==> src/rtl/alu_pkg.sv <==
// Shared opcode encodings and FSM state type for the sequential ALU.
package alu_pkg;

  localparam logic [3:0] OP_ADD  = 4'd0;
  localparam logic [3:0] OP_SUB  = 4'd1;
  localparam logic [3:0] OP_AND  = 4'd2;
  localparam logic [3:0] OP_OR   = 4'd3;
  localparam logic [3:0] OP_XOR  = 4'd4;
  localparam logic [3:0] OP_GT   = 4'd5;
  localparam logic [3:0] OP_SHLA = 4'd6;
  localparam logic [3:0] OP_SHLB = 4'd7;
  localparam logic [3:0] OP_MUL  = 4'd8;

  typedef enum logic [1:0] {
    IDLE,
    MUL,
    DONE
  } state_t;

endpackage

==> src/rtl/addsub_w.sv <==
// Ripple-carry adder/subtractor: add_in=1 gives x+y, add_in=0 gives x+~y+1.
module addsub_w #(
  parameter int WIDTH = 8
) (
  input  logic [WIDTH-1:0] x,
  input  logic [WIDTH-1:0] y,
  input  logic             add_in,
  output logic [WIDTH-1:0] sum,
  output logic             c_out
);

  always_comb begin
    logic             carry;
    logic [WIDTH-1:0] yy;
    sum   = '0;
    yy    = add_in ? y : ~y;
    carry = ~add_in;
    for (int unsigned i = 0; i < WIDTH; i++) begin
      sum[i] = x[i] ^ yy[i] ^ carry;
      carry  = (x[i] & yy[i]) | (carry & (x[i] ^ yy[i]));
    end
    c_out = carry;
  end

endmodule

==> src/rtl/alu_seq.sv <==
// Registered ALU with valid/ready handshakes and an iterative shift-add multiply.
module alu_seq
  import alu_pkg::*;
#(
  parameter int WIDTH = 8
) (
  input  logic             clk,
  input  logic             rst_n,
  input  logic             in_valid,
  output logic             in_ready,
  input  logic [WIDTH-1:0] A,
  input  logic [WIDTH-1:0] B,
  input  logic [3:0]       opCode,
  output logic             out_valid,
  input  logic             out_ready,
  output logic [WIDTH-1:0] Out,
  output logic             Carry_out,
  output logic             C_flag,
  output logic             Z_flag
);

  localparam int CW = $clog2(WIDTH);

  state_t             state;
  logic [WIDTH-1:0]   a_q;
  logic [WIDTH-1:0]   b_q;
  logic [2*WIDTH-1:0] acc;
  logic [CW-1:0]      cnt;

  logic [WIDTH-1:0]   as_sum;
  logic               as_c;
  logic [WIDTH-1:0]   res;
  logic               res_c;
  logic [2*WIDTH-1:0] pp;
  logic [2*WIDTH-1:0] acc_nxt;
  logic               acc_co;

  assign in_ready = (state == IDLE);

  addsub_w #(.WIDTH(WIDTH)) u_addsub (
    .x      (A),
    .y      (B),
    .add_in (opCode != OP_SUB),
    .sum    (as_sum),
    .c_out  (as_c)
  );

  always_comb begin
    res   = '0;
    res_c = 1'b0;
    case (opCode)
      OP_ADD, OP_SUB: begin
        res   = as_sum;
        res_c = as_c;
      end
      OP_AND:  res = A & B;
      OP_OR:   res = A | B;
      OP_XOR:  res = A ^ B;
      OP_GT:   res = {{(WIDTH-1){1'b0}}, (A > B)};
      OP_SHLA: begin
        res   = {A[WIDTH-2:0], 1'b0};
        res_c = A[WIDTH-1];
      end
      OP_SHLB: begin
        res   = {B[WIDTH-2:0], 1'b0};
        res_c = B[WIDTH-1];
      end
      default: begin
        res   = '0;
        res_c = 1'b0;
      end
    endcase
  end

  // Partial product for the multiplier bit selected by cnt.
  assign pp = b_q[cnt] ? ({{WIDTH{1'b0}}, a_q} << cnt) : '0;

  addsub_w #(.WIDTH(2*WIDTH)) u_acc (
    .x      (acc),
    .y      (pp),
    .add_in (1'b1),
    .sum    (acc_nxt),
    .c_out  (acc_co)
  );

  always_ff @(posedge clk or negedge rst_n) begin
    if (!rst_n) begin
      state     <= IDLE;
      a_q       <= '0;
      b_q       <= '0;
      acc       <= '0;
      cnt       <= '0;
      out_valid <= 1'b0;
      Out       <= '0;
      Carry_out <= 1'b0;
      C_flag    <= 1'b0;
      Z_flag    <= 1'b0;
    end else begin
      case (state)
        IDLE: begin
          if (in_valid) begin
            a_q <= A;
            b_q <= B;
            if (opCode == OP_MUL) begin
              acc   <= '0;
              cnt   <= '0;
              state <= MUL;
            end else begin
              Out       <= res;
              Carry_out <= res_c;
              C_flag    <= (A > B);
              Z_flag    <= (res == '0);
              out_valid <= 1'b1;
              state     <= DONE;
            end
          end
        end
        MUL: begin
          acc <= acc_nxt;
          cnt <= cnt + 1'b1;
          if (cnt == CW'(WIDTH-1)) begin
            // acc_co cannot be set by a WIDTH x WIDTH product; folded in harmlessly.
            cnt       <= '0;
            Out       <= acc_nxt[WIDTH-1:0];
            Carry_out <= (|acc_nxt[2*WIDTH-1:WIDTH]) | acc_co;
            C_flag    <= (a_q > b_q);
            Z_flag    <= (acc_nxt[WIDTH-1:0] == '0);
            out_valid <= 1'b1;
            state     <= DONE;
          end
        end
        DONE: begin
          if (out_ready) begin
            out_valid <= 1'b0;
            state     <= IDLE;
          end
        end
        default: state <= IDLE;
      endcase
    end
  end

endmodule

==> config.mk <==
export PLATFORM = asap7
export DESIGN_NAME = alu_seq
export DESIGN_NICKNAME = d
export VERILOG_FILES = /design/src/rtl/alu_pkg.sv /design/src/rtl/addsub_w.sv /design/src/rtl/alu_seq.sv
export SDC_FILE = /design/constraint.sdc
export NUM_CORES = 1
export LEC_CHECK = 0
export ABC_AREA = 1
export BUFFER_PORTS_ARGS = -buffer_cell BUFx4_ASAP7_75t_R
export CORE_MARGIN = 1.5
export CORE_UTILIZATION = 59
export CORNER = WC
export DETAILED_ROUTE_END_ITERATION = 7
export GPL_ROUTABILITY_DRIVEN = 0
export PLACE_DENSITY = 0.8
export SLEW_MARGIN = 20
export SYNTH_ARGS = -nofsm -noshare
export SYNTH_HDL_FRONTEND = slang
export SYNTH_SLANG_ARGS = --single-unit
export TNS_END_PERCENT = 30
==> constraint.sdc <==
# times in ps, capacitances in fF
create_clock -name clk -period 2160 [get_ports clk]
set_input_delay 108 -clock clk [delete_from_list [all_inputs] [get_ports clk]]
set_output_delay 108 -clock clk [all_outputs]
set_load 1 [all_outputs]
Word-level counts from Yosys, hierarchy flattened
Index checks and enable logic that the tools add are counted.

Add/sub/neg operators: 1. Bitwise gates (word level): 123. Shifts and indexed selects: 1. Mux-type cells: 39. Reduce and logical (&&, ||, !) cells: 13. Equality and inequality tests: 17. Order comparisons: 3.

Operator list (number): $pmux 8 s7 (1); $mux 16 (3); $and 1x1->1 (47); $xor 1x1->1 (47); $mux 8 (4); $pmux 16 s2 (1); $or 1x1->1 (24); $eq 4x3->1 const B (4); $gt 8x8->1 (2); $logic_not 8->1 (2); $pmux 8 s2 (1); $shl 8x3->16 (1); $mux 1 (14); $mux 3 (3); $and 8x8->8 (1); $eq 4x2->1 const B (2); $mux 2 (4); $ne 2x2->1 const B (4); $not 8->8 (1); $or 8x8->8 (1); $reduce_or 8->1 (1); $xor 8x8->8 (1); $pmux 1 s2 (3); $pmux 1 s3 (2); 22 further kinds (23).

Word-level logic and storage cells: 207. Flip-flop bits (word level): 49. Output and inout port bits: 13.

Depth between registers and ports, before layout
Gate-level depths: netlist of run 1.

Depth after elaboration: 37. Mapped depth: 38. Mapped depth without buffers: 37.

Modules after synthesis
From an unflattened synthesis of run 1, not the netlist that was laid out.

Cells, all modules: 621. Area, all modules: 75.597 sq um.

Modules (own cells, without submodules): alu_seq (seq. area each 18.575 sq um, area an instance 63.598 sq um, instances 1, cells each 522); addsub_w (u_acc) (seq. area each 0.000 sq um, area an instance 7.873 sq um, instances 1, cells each 66); addsub_w (u_addsub) (seq. area each 0.000 sq um, area an instance 4.126 sq um, instances 1, cells each 33).

Worst setup path before layout of run 1
OpenSTA, ideal clock, no wires.

Kind: register -> register. From: reg cnt[1]. To: reg Carry_out. Period minus slack after synthesis: 1302.2 ps. Setup time: 14.4 ps. Cell stages (with the launch flop): 39. Data arrival time: 1287.8 ps. Setup slack: 857.8 ps. Cells stage by stage: DFFASRHQNx1 -> BUFx6f -> INVx3 -> NOR2x1 -> NAND2x1 -> OA21x2 -> AOI21x1 -> INVx1 -> OR3x1 -> FAx1 -> FAx1 -> INVx1 -> FAx1 -> INVx1 -> FAx1 -> INVx1 -> FAx1 -> INVx1 -> [3 not listed] -> INVx1 -> FAx1 -> INVx1 -> FAx1 -> INVx1 -> FAx1 -> INVx1 -> FAx1 -> INVx1 -> FAx1 -> INVx1 -> FAx1 -> FAx1 -> OR2x2 -> NOR2x1 -> AND5x1 -> AO21x1 -> OAI22x1.

Cells in the longest elaborated chain, start to end: 37.

Ends and longest elaborated chain: from (decl) (line alu_seq.sv:28) `logic [CW-1:0] cnt;`; from (signal assigned) (line alu_seq.sv:120) `cnt <= cnt + 1'b1;`; $bmux 1 s3 (line alu_seq.sv:76) `assign pp = b_q[cnt] ? ({{WIDTH{1'b0}}, a_q} << cnt) : '0;`; $mux 1 (implied by the code) (line alu_seq.sv:76); $mux 16 (line alu_seq.sv:76); $and 1x1->1 or $xor 1x1->1 (tied branches) (line addsub_w.sv:20) `carry = (x[i] & yy[i]) | (carry & (x[i] ^ yy[i]));`; $and 1x1->1 (line addsub_w.sv:20); $or 1x1->1 (line addsub_w.sv:20); $and 1x1->1 (line addsub_w.sv:20); $or 1x1->1 (line addsub_w.sv:20); [21 not listed]; $or 1x1->1 (line addsub_w.sv:20); $and 1x1->1 (line addsub_w.sv:20); $or 1x1->1 (line addsub_w.sv:20); $xor 1x1->1 or $and 1x1->1 (tied branches) (line addsub_w.sv:19, addsub_w.sv:20); $reduce_or 8->1 or $or 1x1->1 (tied branches) (line alu_seq.sv:125, addsub_w.sv:20); $or 1x1->1 (line alu_seq.sv:125) `Carry_out <= (|acc_nxt[2*WIDTH-1:WIDTH]) | acc_co;`; $mux 1 (line alu_seq.sv:121) `if (cnt == CW'(WIDTH-1)) begin`; $pmux 1 s2 (line alu_seq.sv:99) `case (state)`; to (signal assigned) (line alu_seq.sv:110) `Carry_out <= res_c;`; to (signal assigned) (line alu_seq.sv:125); to (decl) (line alu_seq.sv:17) `output logic Carry_out,`.

Parallel ways exist; a longest one is shown, timed or not. The select of a mux whose other input is x is not followed. A chain may end at the register's enable or synchronous reset.

Worst setup path after layout of run 1
From: reg cnt[0]. To: reg Carry_out.

Same word-level chain as after synthesis.

==> flow_summary_export.csv, run 1 <==
group,metric,value,unit
logic_synthesis,synth-warning-count,1,
min_path,timing.hold.worst.class,"input pin to register",
setup_path,critPathMaxFanout,18,
setup_path,r2r_setup_slack,659,ps
floorplanning,initial_utilization,60.38,%
route,routed_wirelength,1.275,mm
pwr,max-vdd-ir-drop,0.8750,mV
clock_tree,post_cts.repair.setup_buffers,0,
finish,nFillCells,650,
logic_synthesis,mappedNetlistArea,64.56,sq um
global_routing,grt_pass1_wl,2.126,mm
timing,achievable-frequency,666.1,MHz
route,dr_total_vias,4552,
route,drc,0,
outcome,run_status,"finished clean",
setup_path,crit_slowest_cell,"DFFASRHQNx1_ASAP7_75t_R",
run,max-cap-violations,0,
setup_path,worst_r2r_startpoint,"cnt[0]",
setup_path,critical_path.endpoint,"Carry_out",
floorplanning,design.core.area,106.9,sq um
logic_synthesis,synthFlopType,"DFFASRHQNx1_ASAP7_75t_R",
logic_synthesis,ys_seq_elements,49,
floorplanning,pin_count,37,
floorplanning,std_cell_rows,38,
clock_tree,postCtsResizedCells,0,
route,drt-vias-per-instance,6.866,
setup_path,worst_path_largest_cell_delay,191,ps
clock_tree,cts_inserted_buffers,5,
clock_tree,clock-root-buffer,"BUFx2_ASAP7_75t_R",
setup_path,cp-start-kind,"register",
floorplanning,die_area,181.2,sq um
place,total_of_buffers_placed_on_input_and_output_ports,36,
timing,fin_setup_tns,0,ps
global_routing,maximum_number_of_pins_on_one_net_before_global_route_repair,50,
route,ant_nets,0,
setup_path,criticalPathCategory,"register to register",
clock_tree,clk-insertion-delay-late,90,ps
setup_path,critical_path.top_delay_family,"adder cells",
setup_path,endpoint_kind,"register",
pwr,p_leak,674.3,nW
finish,final_core_utilization,66.46,%
setup_path,timing.critical_path.required,2217,ps
clock_tree,cts.htree.levels,2,
route,routedWlPerCell,1.923,um
clock_tree,tritoncts,"done",
timing,finalHoldViolations,0,
timing,fin_skew,12.71,ps
timing,maxSlewHeadroom,26.74,%
global_routing,grt_util_all_layers,8.883,%
setup_path,r2r_end,"Carry_out",
setup_path,worst-endpoint-arrival,1558,ps
floorplanning,die_width,13.46,um
setup_path,critical_path_cell_count,35,
logic_synthesis,synthesis.area_per_instance,0.1234,sq um
setup_path,critical_path.startpoint,"cnt[0]",
clock_tree,max-clock-path-buffers,2,
timing,post-route-min-period,1501,ps
timing,worst_slew_pin_slew,234.4,ps
logic_synthesis,synth-async-reset-ratio,100.0,%
setup_path,critical_path.n_buffers_inverters,14,
clock_tree,cts.sink_count,49,
route,initialDrtViolationCount,107,
logic_synthesis,synthDistinctLibCells,41,
finish,final_net_count,631,
clock_tree,worst_setup_hold_path_clk_slew,76,ps
finish,layout.area.seq,18.57,sq um
timing,rsz0062_at_grt,"false",
place,post-dp-hpwl,1.036,mm
timing,final-setup-viol-count,0,
logic_synthesis,post_synth_inst_count,523,
timing,final.period_utilization,69.50,%
global_routing,globalRoute.totalOverflow,0,
finish,area_delta_synth_final,10.07,%
global_routing,vias_in_the_first_global_route,4325,
finish,post_route_cells_drive_above_1_share,21.29,%
finish,multi_input_area,39.07,sq um
logic_synthesis,sequential_fraction_of_the_synthesis_area,28.77,%
setup_path,rr_worst_depth,35,
finish,antennaDiodeCount,0,
floorplanning,die_height,13.46,um
pwr,power.density,1707,nW/um^2
route,drt_pass1_iterations,2,
clock_tree,cts.hold.buffers_added,0,
timing,report.final.slew_viol_count,0,
==> power by group <==
part	switching, mW	internal (mW)
Sequential	0.00831	0.0280
Clock	0.00696	0.00513
Combinational	0.0387	0.0336
==> final cells by class <==
type | count | area share (%)
clock buffers | 7 | 1.087
well taps | 76 | 3.119
flip-flops and latches | 49 | 26.14
repair buffers | 37 | 5.273
inverters | 97 | 6.258
multi-input cells | 347 | 54.99
tie cells | 49 | 3.016
clock inverters | 1 | 0.1231
==> layout by cell type, fill, tap and decap left out, types with 3 or more instances in the layout <==
master,count
INVx1_ASAP7_75t_R,89
NOR2x1_ASAP7_75t_R,70
DFFASRHQNx1_ASAP7_75t_R,49
TIEHIx1_ASAP7_75t_R,49
AO21x1_ASAP7_75t_R,45
NAND2x1_ASAP7_75t_R,38
BUFx4_ASAP7_75t_R,36
AND2x2_ASAP7_75t_R,23
FAx1_ASAP7_75t_R,21
AOI21x1_ASAP7_75t_R,18
OAI22x1_ASAP7_75t_R,16
AND3x1_ASAP7_75t_R,13
NAND3x1_ASAP7_75t_R,13
OA21x2_ASAP7_75t_R,12
OAI21x1_ASAP7_75t_R,10
XOR2x2_ASAP7_75t_R,9
AO32x1_ASAP7_75t_R,8
OA22x2_ASAP7_75t_R,7
XNOR2x2_ASAP7_75t_R,6
BUFx2_ASAP7_75t_R,6
NOR3x1_ASAP7_75t_R,5
OR2x2_ASAP7_75t_R,4
INVx2_ASAP7_75t_R,4
AOI22x1_ASAP7_75t_R,4
AO22x1_ASAP7_75t_R,4
INVx4_ASAP7_75t_R,3
MAJx2_ASAP7_75t_R,3
==> metrics by stage <==
step           total power [mW]  area [sq um]  hold slack, ps  worst slack (ps)  cells
5_1_grt                  0.1267         71.06           15.32             572.0    663
3_5_place_dp             0.1097         70.20           84.53             668.9    655
3_3_place_gp             0.1085         70.20           83.67             709.0    655
4_1_cts                  0.1214         71.06           20.83             656.9    663
2_1_floorplan           0.09764         66.66           79.75             857.8    571
6_report                 0.1213         71.06           21.69             658.8    663
==> sequential cells by signal, summed over array words and instances, names as in the netlist <==
| register | count |
|---|---|
| a_q | 8 |
| C_flag | 1 |
| Z_flag | 1 |
| cnt | 3 |
| acc | 16 |
| Carry_out | 1 |
| state | 2 |
| b_q | 8 |
| out_valid | 1 |
| Out | 8 |
==> synth_stat cells (3+ instances only) <==
| cell type | instances | area share, % |
|---|---|---|
| AND2x2_ASAP7_75t_R | 23 | 3.1 |
| AND3x1_ASAP7_75t_R | 13 | 1.8 |
| AO21x1_ASAP7_75t_R | 45 | 6.1 |
| AO22x1_ASAP7_75t_R | 4 | 0.81 |
| AO32x1_ASAP7_75t_R | 8 | 1.4 |
| AOI21x1_ASAP7_75t_R | 18 | 3.3 |
| AOI22x1_ASAP7_75t_R | 4 | 0.90 |
| BUFx2_ASAP7_75t_R | 24 | 2.7 |
| BUFx6f_ASAP7_75t_R | 4 | 0.90 |
| DFFASRHQNx1_ASAP7_75t_R | 49 | 29 |
| FAx1_ASAP7_75t_R | 21 | 6.6 |
| INVx1_ASAP7_75t_R | 89 | 6.0 |
| INVx2_ASAP7_75t_R | 4 | 0.36 |
| MAJx2_ASAP7_75t_R | 3 | 0.61 |
| NAND2x1_ASAP7_75t_R | 38 | 5.1 |
| NAND3x1_ASAP7_75t_R | 13 | 3.2 |
| NOR2x1_ASAP7_75t_R | 70 | 9.5 |
| NOR3x1_ASAP7_75t_R | 5 | 1.2 |
| OA21x2_ASAP7_75t_R | 12 | 1.9 |
| OA22x2_ASAP7_75t_R | 7 | 1.6 |
| OAI21x1_ASAP7_75t_R | 10 | 1.8 |
| OAI22x1_ASAP7_75t_R | 16 | 3.6 |
| OR2x2_ASAP7_75t_R | 4 | 0.54 |
| XNOR2x2_ASAP7_75t_R | 6 | 1.5 |
| XOR2x2_ASAP7_75t_R | 9 | 2.2 |
==> cells by family after synthesis <==
family                   share of synthesized area, %
AO/OA/AOI/OAI                                   22.47
adder cells (fa/ha/maj)                         7.249
flip-flops                                      28.77
other                                         0.06775
XOR/XNOR                                        3.726
buffers and inverters                           10.64
AND/OR/NAND/NOR                                 27.08
==> per-layer routing <==
layer  share of wire (%)  track usage [%]  wire, um  vias to the layer above
M3                    51            18.27       654                      276
M7                     0                0         0                        -
M6                     0                0         0                        0
M1                     -                -         -                     1708
M4                    10            1.977       131                       32
M2                    36            20.82       453                     2534
M5                   2.7            2.077        35                        2
==> worst reg2reg max path, delay by kind of cell, from the launching register on <==
| kind | cells | stage delay [ps] |
|---|---|---|
| AOI/OAI and AO/OA | 5 | 161 |
| DFF | 1 | 191 |
| adders and majority gates | 14 | 567 |
| buffers and inverters | 14 | 478 |
| and+or+nand+nor | 2 | 75 |
==> worst min-delay path by stage <==
| stage | startpoint | endpoint | depth (start not counted) | slack [ps] |
|---|---|---|---|---|
| CTS | out_ready | out_valid | 2 | 21 |
| finish | out_ready | out_valid | 2 | 22 |
| global placement | acc[12] | acc[12] | 1 | 84 |
| detailed placement | acc[12] | acc[12] | 1 | 85 |
| floorplan | rst_n | C_flag | 0 | 80 |
| global route | out_ready | out_valid | 2 | 15 |
No activity file was read; power rests on OpenSTA's default activity.
==> run 2: changes to the inputs <==
--- a/config.mk
+++ b/config.mk
@@ -5,7 +5,7 @@
 export SDC_FILE = /design/constraint.sdc
 export NUM_CORES = 1
 export LEC_CHECK = 0
-export ABC_AREA = 1
+export ABC_AREA = 0
 export BUFFER_PORTS_ARGS = -buffer_cell BUFx4_ASAP7_75t_R
 export CORE_MARGIN = 1.5
 export CORE_UTILIZATION = 59
==> constraint.sdc (replaced) <==
# times in ps, capacitances in fF
create_clock -name clk -period 1547 [get_ports clk]
set_input_delay 77.35 -clock clk [delete_from_list [all_inputs] [get_ports clk]]
set_output_delay 77.35 -clock clk [all_outputs]
set_load 1 [all_outputs]
==> run 2 against run 1 <==
Against the previous run: non-clock buffer count up 4; worst setup slack lost 490 ps; sequential cell count stayed put; utilization decreased by 0.32 points; synthesized cell count down 7.6%; global-route usage shrank 0.49 points; cell area is 6.1% lower; critical endpoint unchanged; first-iteration DRC count is 18% lower; sequential power increased by 50%.
==> flow_summary_export.csv, run 2 <==
group,metric,value,unit
pwr,share_of_total_power_in_sequential_cells,32.1,%
clock_tree,post_cts.repair.setup_buffers,0,
clock_tree,tritoncts,"done",
setup_path,critPathMaxFanout,15,
global_routing,vias_in_the_first_global_route,4091,
clock_tree,postCtsResizedCells,0,
timing,rsz0062_at_grt,"false",
timing,fin_setup_tns,0,ps
floorplanning,die_height,13.16,um
logic_synthesis,dominant_cells_by_area_after_synthesis,"DFFASRHQNx1_ASAP7_75t_R, FAx1_ASAP7_75t_R, AO21x1_ASAP7_75t_R, INVx1_ASAP7_75t_R, OA211x2_ASAP7_75t_R",
logic_synthesis,synthesis.area_per_instance,0.1261,sq um
route,drt-vias-per-instance,7.099,
finish,post_route_cells_drive_above_1_share,28.91,%
finish,finalNonFillerCells,617,
logic_synthesis,sequential_fraction_of_the_synthesis_area,30.49,%
route,m3RoutedLength,645,um
run,max-cap-violations,0,
timing,fin_skew,10.71,ps
logic_synthesis,synth_area_leader_cell,"DFFASRHQNx1_ASAP7_75t_R",
floorplanning,die_width,13.16,um
place,dpl-instance-area,65.95,sq um
global_routing,grt_util_all_layers,8.390,%
timing,final-setup-viol-count,0,
logic_synthesis,synth_top_area_share,30.49,%
min_path,timing.hold.worst.class,"input pin to asynchronous set/reset pin",
setup_path,criticalPathCategory,"register to register",
logic_synthesis,synthFlopType,"DFFASRHQNx1_ASAP7_75t_R",
finish,largest-register,"acc",
place,instance_count_after_placement_with_tap_cells_included,609,
pwr,sw_frac_of_total,43.05,%
setup_path,worst-endpoint-arrival,1463,ps
logic_synthesis,mappedNetlistArea,60.92,sq um
timing,achievable-frequency,724.8,MHz
outcome,run_status,"finished clean",
timing,hold_ws,8.762,ps
setup_path,cp-start-kind,"register",
pwr,p_leak,640.4,nW
pwr,power.internal,0.09608,mW
pwr,clockPowerShare,9.0,%
finish,antennaDiodeCount,0,
route,m2Wirelength,408,um
global_routing,globalRoute.totalOverflow,0,
setup_path,crit_slowest_cell,"DFFASRHQNx1_ASAP7_75t_R",
clock_tree,cts.hold.buffers_added,0,
clock_tree,cts.sink_count,49,
timing,post-route-min-period,1380,ps
floorplanning,design.core.area,100.9,sq um
global_routing,grt_pass1_wl,1.959,mm
pwr,comb_power_share,58.9,%
finish,final_net_count,587,
route,initialDrtViolationCount,88,
global_routing,maximum_number_of_pins_on_one_net_before_global_route_repair,50,
clock_tree,cts_inserted_buffers,5,
finish,area_delta_synth_final,9.527,%
clock_tree,max-clock-path-buffers,2,
setup_path,timing.critical_path.required,1630,ps
clock_tree,clk-insertion-delay-late,89,ps
route,routedWlPerCell,1.925,um
logic_synthesis,post_synth_inst_count,483,
finish,design_area,66.72,sq um
pwr,max-vdd-ir-drop,1.157,mV
setup_path,worst_path_largest_cell_delay,175,ps
clock_tree,worst_setup_hold_path_clk_slew,71,ps
place,post-dp-hpwl,968.2,um
route,dr_total_vias,4380,
floorplanning,initial_utilization,60.38,%
finish,flip_flop_count_of_the_largest_register_all_copies_and_words_added,16,
pwr,total_power,0.1698,mW
logic_synthesis,synthDistinctLibCells,40,
logic_synthesis,yosys-top-cells-count,"INVx1_ASAP7_75t_R, DFFASRHQNx1_ASAP7_75t_R, AO21x1_ASAP7_75t_R",
finish,layout.cells.most_common_list,"INVx1_ASAP7_75t_R, DFFASRHQNx1_ASAP7_75t_R, TIEHIx1_ASAP7_75t_R, AO21x1_ASAP7_75t_R, BUFx4_ASAP7_75t_R",
timing,worst_slew_pin_slew,218.5,ps
floorplanning,die_area,173.2,sq um
logic_synthesis,synth-warning-count,1,
setup_path,crit_top_cell,"FAx1_ASAP7_75t_R",
timing,maxSlewHeadroom,31.73,%
route,drc,0,
logic_synthesis,yosys.cell_count.top_type,"INVx1_ASAP7_75t_R",
finish,layout_commonest_cell,"INVx1_ASAP7_75t_R",
floorplanning,std_cell_rows,37,
route,drt_pass1_iterations,3,
setup_path,endpoint_kind,"register",
pwr,power.density,2546,nW/um^2
logic_synthesis,synth-async-reset-ratio,100.0,%
place,total_of_buffers_placed_on_input_and_output_ports,36,
timing,report.final.slew_viol_count,0,
timing,final.period_utilization,89.19,%
route,ant_nets,0,
logic_synthesis,ys_seq_elements,49,
clock_tree,clock-root-buffer,"BUFx2_ASAP7_75t_R",
route,routed_wirelength,1.188,mm
pwr,switching_power,0.07312,mW
route,m4_wirelength_from_detailed_routing,109,um
floorplanning,pin_count,37,
timing,finalHoldViolations,0,
clock_tree,cts.htree.levels,2,
## run 2: cell count changes after synthesis, moves of 11 or more
cell,change
NAND2x1_ASAP7_75t_R,-14
OR3x1_ASAP7_75t_R,+13
AOI21x1_ASAP7_75t_R,-16
NAND3x1_ASAP7_75t_R,-11
NOR2x1_ASAP7_75t_R,-44
OA211x2_ASAP7_75t_R,+28
## run 2: final timing paths
check	end	from	slack [ps]	cells past startpoint
worst max-delay path	Carry_out	cnt[1]	167	34
worst min-delay path	acc[13]	rst_n	9	1
worst max register to register	Carry_out	cnt[1]	167	34
worst min register to register	Out[7]	Out[7]	80	1
max in group asynchronous	a_q[0]	rst_n	1483	1
min in group clk	state[1]	out_ready	12	3
## run 2: power by group through the flow
stage | clock network, mW | registers (mW) | logic (mW)
3_3_place_gp | 0 | 0.0551 | 0.0984
2_1_floorplan | 0 | 0.0514 | 0.0912
5_1_grt | 0.0162 | 0.0556 | 0.106
3_5_place_dp | 0 | 0.0553 | 0.0996
6_report | 0.0153 | 0.0546 | 0.100
4_1_cts | 0.0153 | 0.0545 | 0.0998
## run 2: kinds of logic after synthesis
family          count (synthesis)  synth area share (%)
compound gates                144                 26.50
simple gates                  127                 18.96
buf+inv                       119                 11.27
flops                          49                 30.49
fa+ha+maj                      27                 8.329
xor+xnor                       16                 4.380
other cells                     1               0.07180
## run 2: through the flow
| step | util [%] | setup WS [ps] |
|---|---|---|
| after floorplan | - | 287.2 |
| after global placement | 65.37 | 205.3 |
| after detailed placement | 65.37 | 175.5 |
| after CTS | 66.14 | 162.6 |
| after global routing | 66.14 | 95.48 |
| final | 66.14 | 167.2 |
## run 2: metal layers
metal,track usage (%),up-vias,part of all wire (%)
M7,0,-,0
M2,18.83,2455,34
M6,0,0,0
M1,-,1633,-
M4,1.869,24,9.2
M5,1.782,0,2.0
M3,18.05,268,54
## run 2: critical path, delay by kind of cell (launching register included)
family	cells	cell delay (ps)
flops	1	175
compound gates	3	128
fa+ha+maj	14	523
buf+inv	11	298
simple gates	6	247
## run 2: area by class of cell
class | count | area [sq um]
flip-flops and latches | 49 | 18.57
fillers | 550 | 34.16
clock buffers | 6 | 0.5686
well taps | 74 | 2.158
inverters | 82 | 3.601
clock inverters | 2 | 0.2041
multi-input cells | 314 | 35.43
tie cells | 49 | 2.143
repair buffers | 41 | 4.039
==> run 3: changes to the inputs <==
--- a/config.mk
+++ b/config.mk
@@ -5,14 +5,15 @@
 export SDC_FILE = /design/constraint.sdc
 export NUM_CORES = 1
 export LEC_CHECK = 0
-export ABC_AREA = 0
 export BUFFER_PORTS_ARGS = -buffer_cell BUFx4_ASAP7_75t_R
-export CORE_MARGIN = 1.5
-export CORE_UTILIZATION = 59
+export CELL_PAD_IN_SITES_DETAIL_PLACEMENT = 2
+export CELL_PAD_IN_SITES_GLOBAL_PLACEMENT = 2
+export CORE_MARGIN = 1
+export CORE_UTILIZATION = 40
 export CORNER = WC
 export DETAILED_ROUTE_END_ITERATION = 7
 export GPL_ROUTABILITY_DRIVEN = 0
-export PLACE_DENSITY = 0.8
+export PLACE_DENSITY_LB_ADDON = 0.1
 export SLEW_MARGIN = 20
 export SYNTH_ARGS = -nofsm -noshare
 export SYNTH_HDL_FRONTEND = slang
==> run 3 against run 2 <==
Against the previous run: non-clock buffer count stayed put; critical path depth unchanged; first-iteration DRC count grew 19%; critical path type unchanged.
==> flow_summary_export.csv, run 3 (synthesized netlist as in run 2, its figures left out) <==
group,metric,value,unit
finish,final_core_utilization,44.96,%
clock_tree,tritoncts,"done",
pwr,p_leak,642.0,nW
timing,final.period_utilization,90.02,%
clock_tree,max-clock-path-buffers,2,
timing,report.final.slew_viol_count,0,
route,dr_total_vias,4487,
floorplanning,design.core.area,149.6,sq um
place,post-dp-hpwl,1.189,mm
finish,post_route_cells_drive_above_1_share,28.91,%
finish,design_area,67.26,sq um
setup_path,crit_slowest_cell,"DFFASRHQNx1_ASAP7_75t_R",
pwr,power.density,2582,nW/um^2
min_path,timing.hold.worst.class,"input pin to asynchronous set/reset pin",
place,total_of_buffers_placed_on_input_and_output_ports,36,
route,drt_pass1_iterations,4,
finish,layout.cells.most_common_list,"INVx1_ASAP7_75t_R, DFFASRHQNx1_ASAP7_75t_R, TIEHIx1_ASAP7_75t_R, AO21x1_ASAP7_75t_R, BUFx4_ASAP7_75t_R",
setup_path,critical_path.top_delay_family,"adder cells",
floorplanning,die_area,205.6,sq um
timing,worst_slew_pin_slew,228.7,ps
clock_tree,cts_inserted_buffers,5,
setup_path,cp-start-kind,"register",
pwr,max-vdd-ir-drop,0.6071,mV
route,m3RoutedLength,791,um
clock_tree,worst_setup_hold_path_clk_slew,46,ps
finish,flip_flop_count_of_the_largest_register_all_copies_and_words_added,16,
timing,fin_setup_tns,0,ps
clock_tree,post_cts.repair.setup_buffers,0,
run,max-cap-violations,0,
floorplanning,pin_count,37,
clock_tree,cts.sink_count,49,
floorplanning,std_cell_rows,45,
clock_tree,postCtsResizedCells,0,
setup_path,worst-endpoint-arrival,1475,ps
route,m4_wirelength_from_detailed_routing,79,um
route,drc,0,
setup_path,worst_path_largest_cell_delay,178,ps
floorplanning,initial_utilization,40.72,%
route,m2Wirelength,585,um
timing,post-route-min-period,1393,ps
floorplanning,die_width,14.34,um
route,highest-signal-layer,"M5",
global_routing,grt_pass1_wl,2.381,mm
floorplanning,die_height,14.34,um
setup_path,crit_top_cell,"FAx1_ASAP7_75t_R",
route,drt-vias-per-instance,7.088,
finish,finalNonFillerCells,633,
global_routing,vias_in_the_first_global_route,4487,
setup_path,endpoint_kind,"register",
pwr,total_power,0.1737,mW
timing,finalHoldViolations,0,
timing,maxSlewHeadroom,28.55,%
global_routing,grt_util_all_layers,9.057,%
finish,layout_commonest_cell,"INVx1_ASAP7_75t_R",
clock_tree,cts.hold.buffers_added,0,
global_routing,globalRoute.totalOverflow,0,
clock_tree,cts.htree.levels,2,
timing,achievable-frequency,718.1,MHz
timing,fin_skew,7.035,ps
setup_path,criticalPathCategory,"register to register",
route,routedWlPerCell,2.343,um
place,instance_count_after_placement_with_tap_cells_included,625,
outcome,run_status,"finished clean",
route,ant_nets,0,
timing,final-setup-viol-count,0,
setup_path,critical_path.n_buffers_inverters,11,
finish,antennaDiodeCount,0,
timing,rsz0062_at_grt,"false",
clock_tree,clk-insertion-delay-late,89,ps
route,routed_wirelength,1.483,mm
finish,area_delta_synth_final,10.41,%
clock_tree,clock-root-buffer,"BUFx4_ASAP7_75t_R",
setup_path,critPathMaxFanout,17,
finish,final_net_count,587,
finish,largest-register,"acc",
setup_path,timing.critical_path.required,1629,ps
place,dpl-instance-area,66.41,sq um
global_routing,maximum_number_of_pins_on_one_net_before_global_route_repair,50,
route,initialDrtViolationCount,105,
## run 3: cell types whose count changed in the layout (fill, tap and decap cells not counted)
cell                previous run  this run
BUFx2_ASAP7_75t_R             10         5
BUFx4_ASAP7_75t_R             36        41
BUFx10_ASAP7_75t_R             1         0
BUFx8_ASAP7_75t_R              0         1
INVx3_ASAP7_75t_R              0         1
INVx6_ASAP7_75t_R              1         0
## run 3: final timing paths
check | cells past startpoint | to | slack [ps] | from
max | 34 | Carry_out | 154 | cnt[1]
min | 1 | C_flag | 12 | rst_n
max reg2reg | 34 | Carry_out | 154 | cnt[1]
min reg2reg | 1 | Out[7] | 82 | Out[7]
max in group asynchronous | 1 | cnt[1] | 1467 | rst_n
min in group clk | 3 | state[1] | 24 | out_ready
## run 3: final cells by class
class / count / area [sq um]
clock inverter: 2 / 0.1604
fill: 998 / 82.33
tie: 49 / 2.143
multi-input combinational: 314 / 35.43
sequential: 49 / 18.57
timing repair buffer: 41 / 4.039
tap: 90 / 2.624
clock buffer: 6 / 0.6853
inverter: 82 / 3.601
## run 3: stage by stage
step	setup WS [ps]	hold WS [ps]
final	154.4	12.04
after global routing	63.23	15.74
after CTS	142.9	22.13
after detailed placement	150.7	82.80
after global placement	187.3	83.27
after floorplan	287.2	49.10
## run 3: per-layer routing
metal	GRT usage, %	vias up
M1	-	1633
M5	1.765	0
M3	20.01	174
M2	19.91	2655
M4	1.941	25
M7	0	-
M6	0	0
## run 3: report_power, final
group | switching (mW) | leakage [nW] | total, mW | internal (mW)
Combinational | 0.0524 | 520 | 0.101 | 0.0485
Clock | 0.0104 | 14.0 | 0.0172 | 0.00679
Sequential | 0.0127 | 108 | 0.0550 | 0.0422
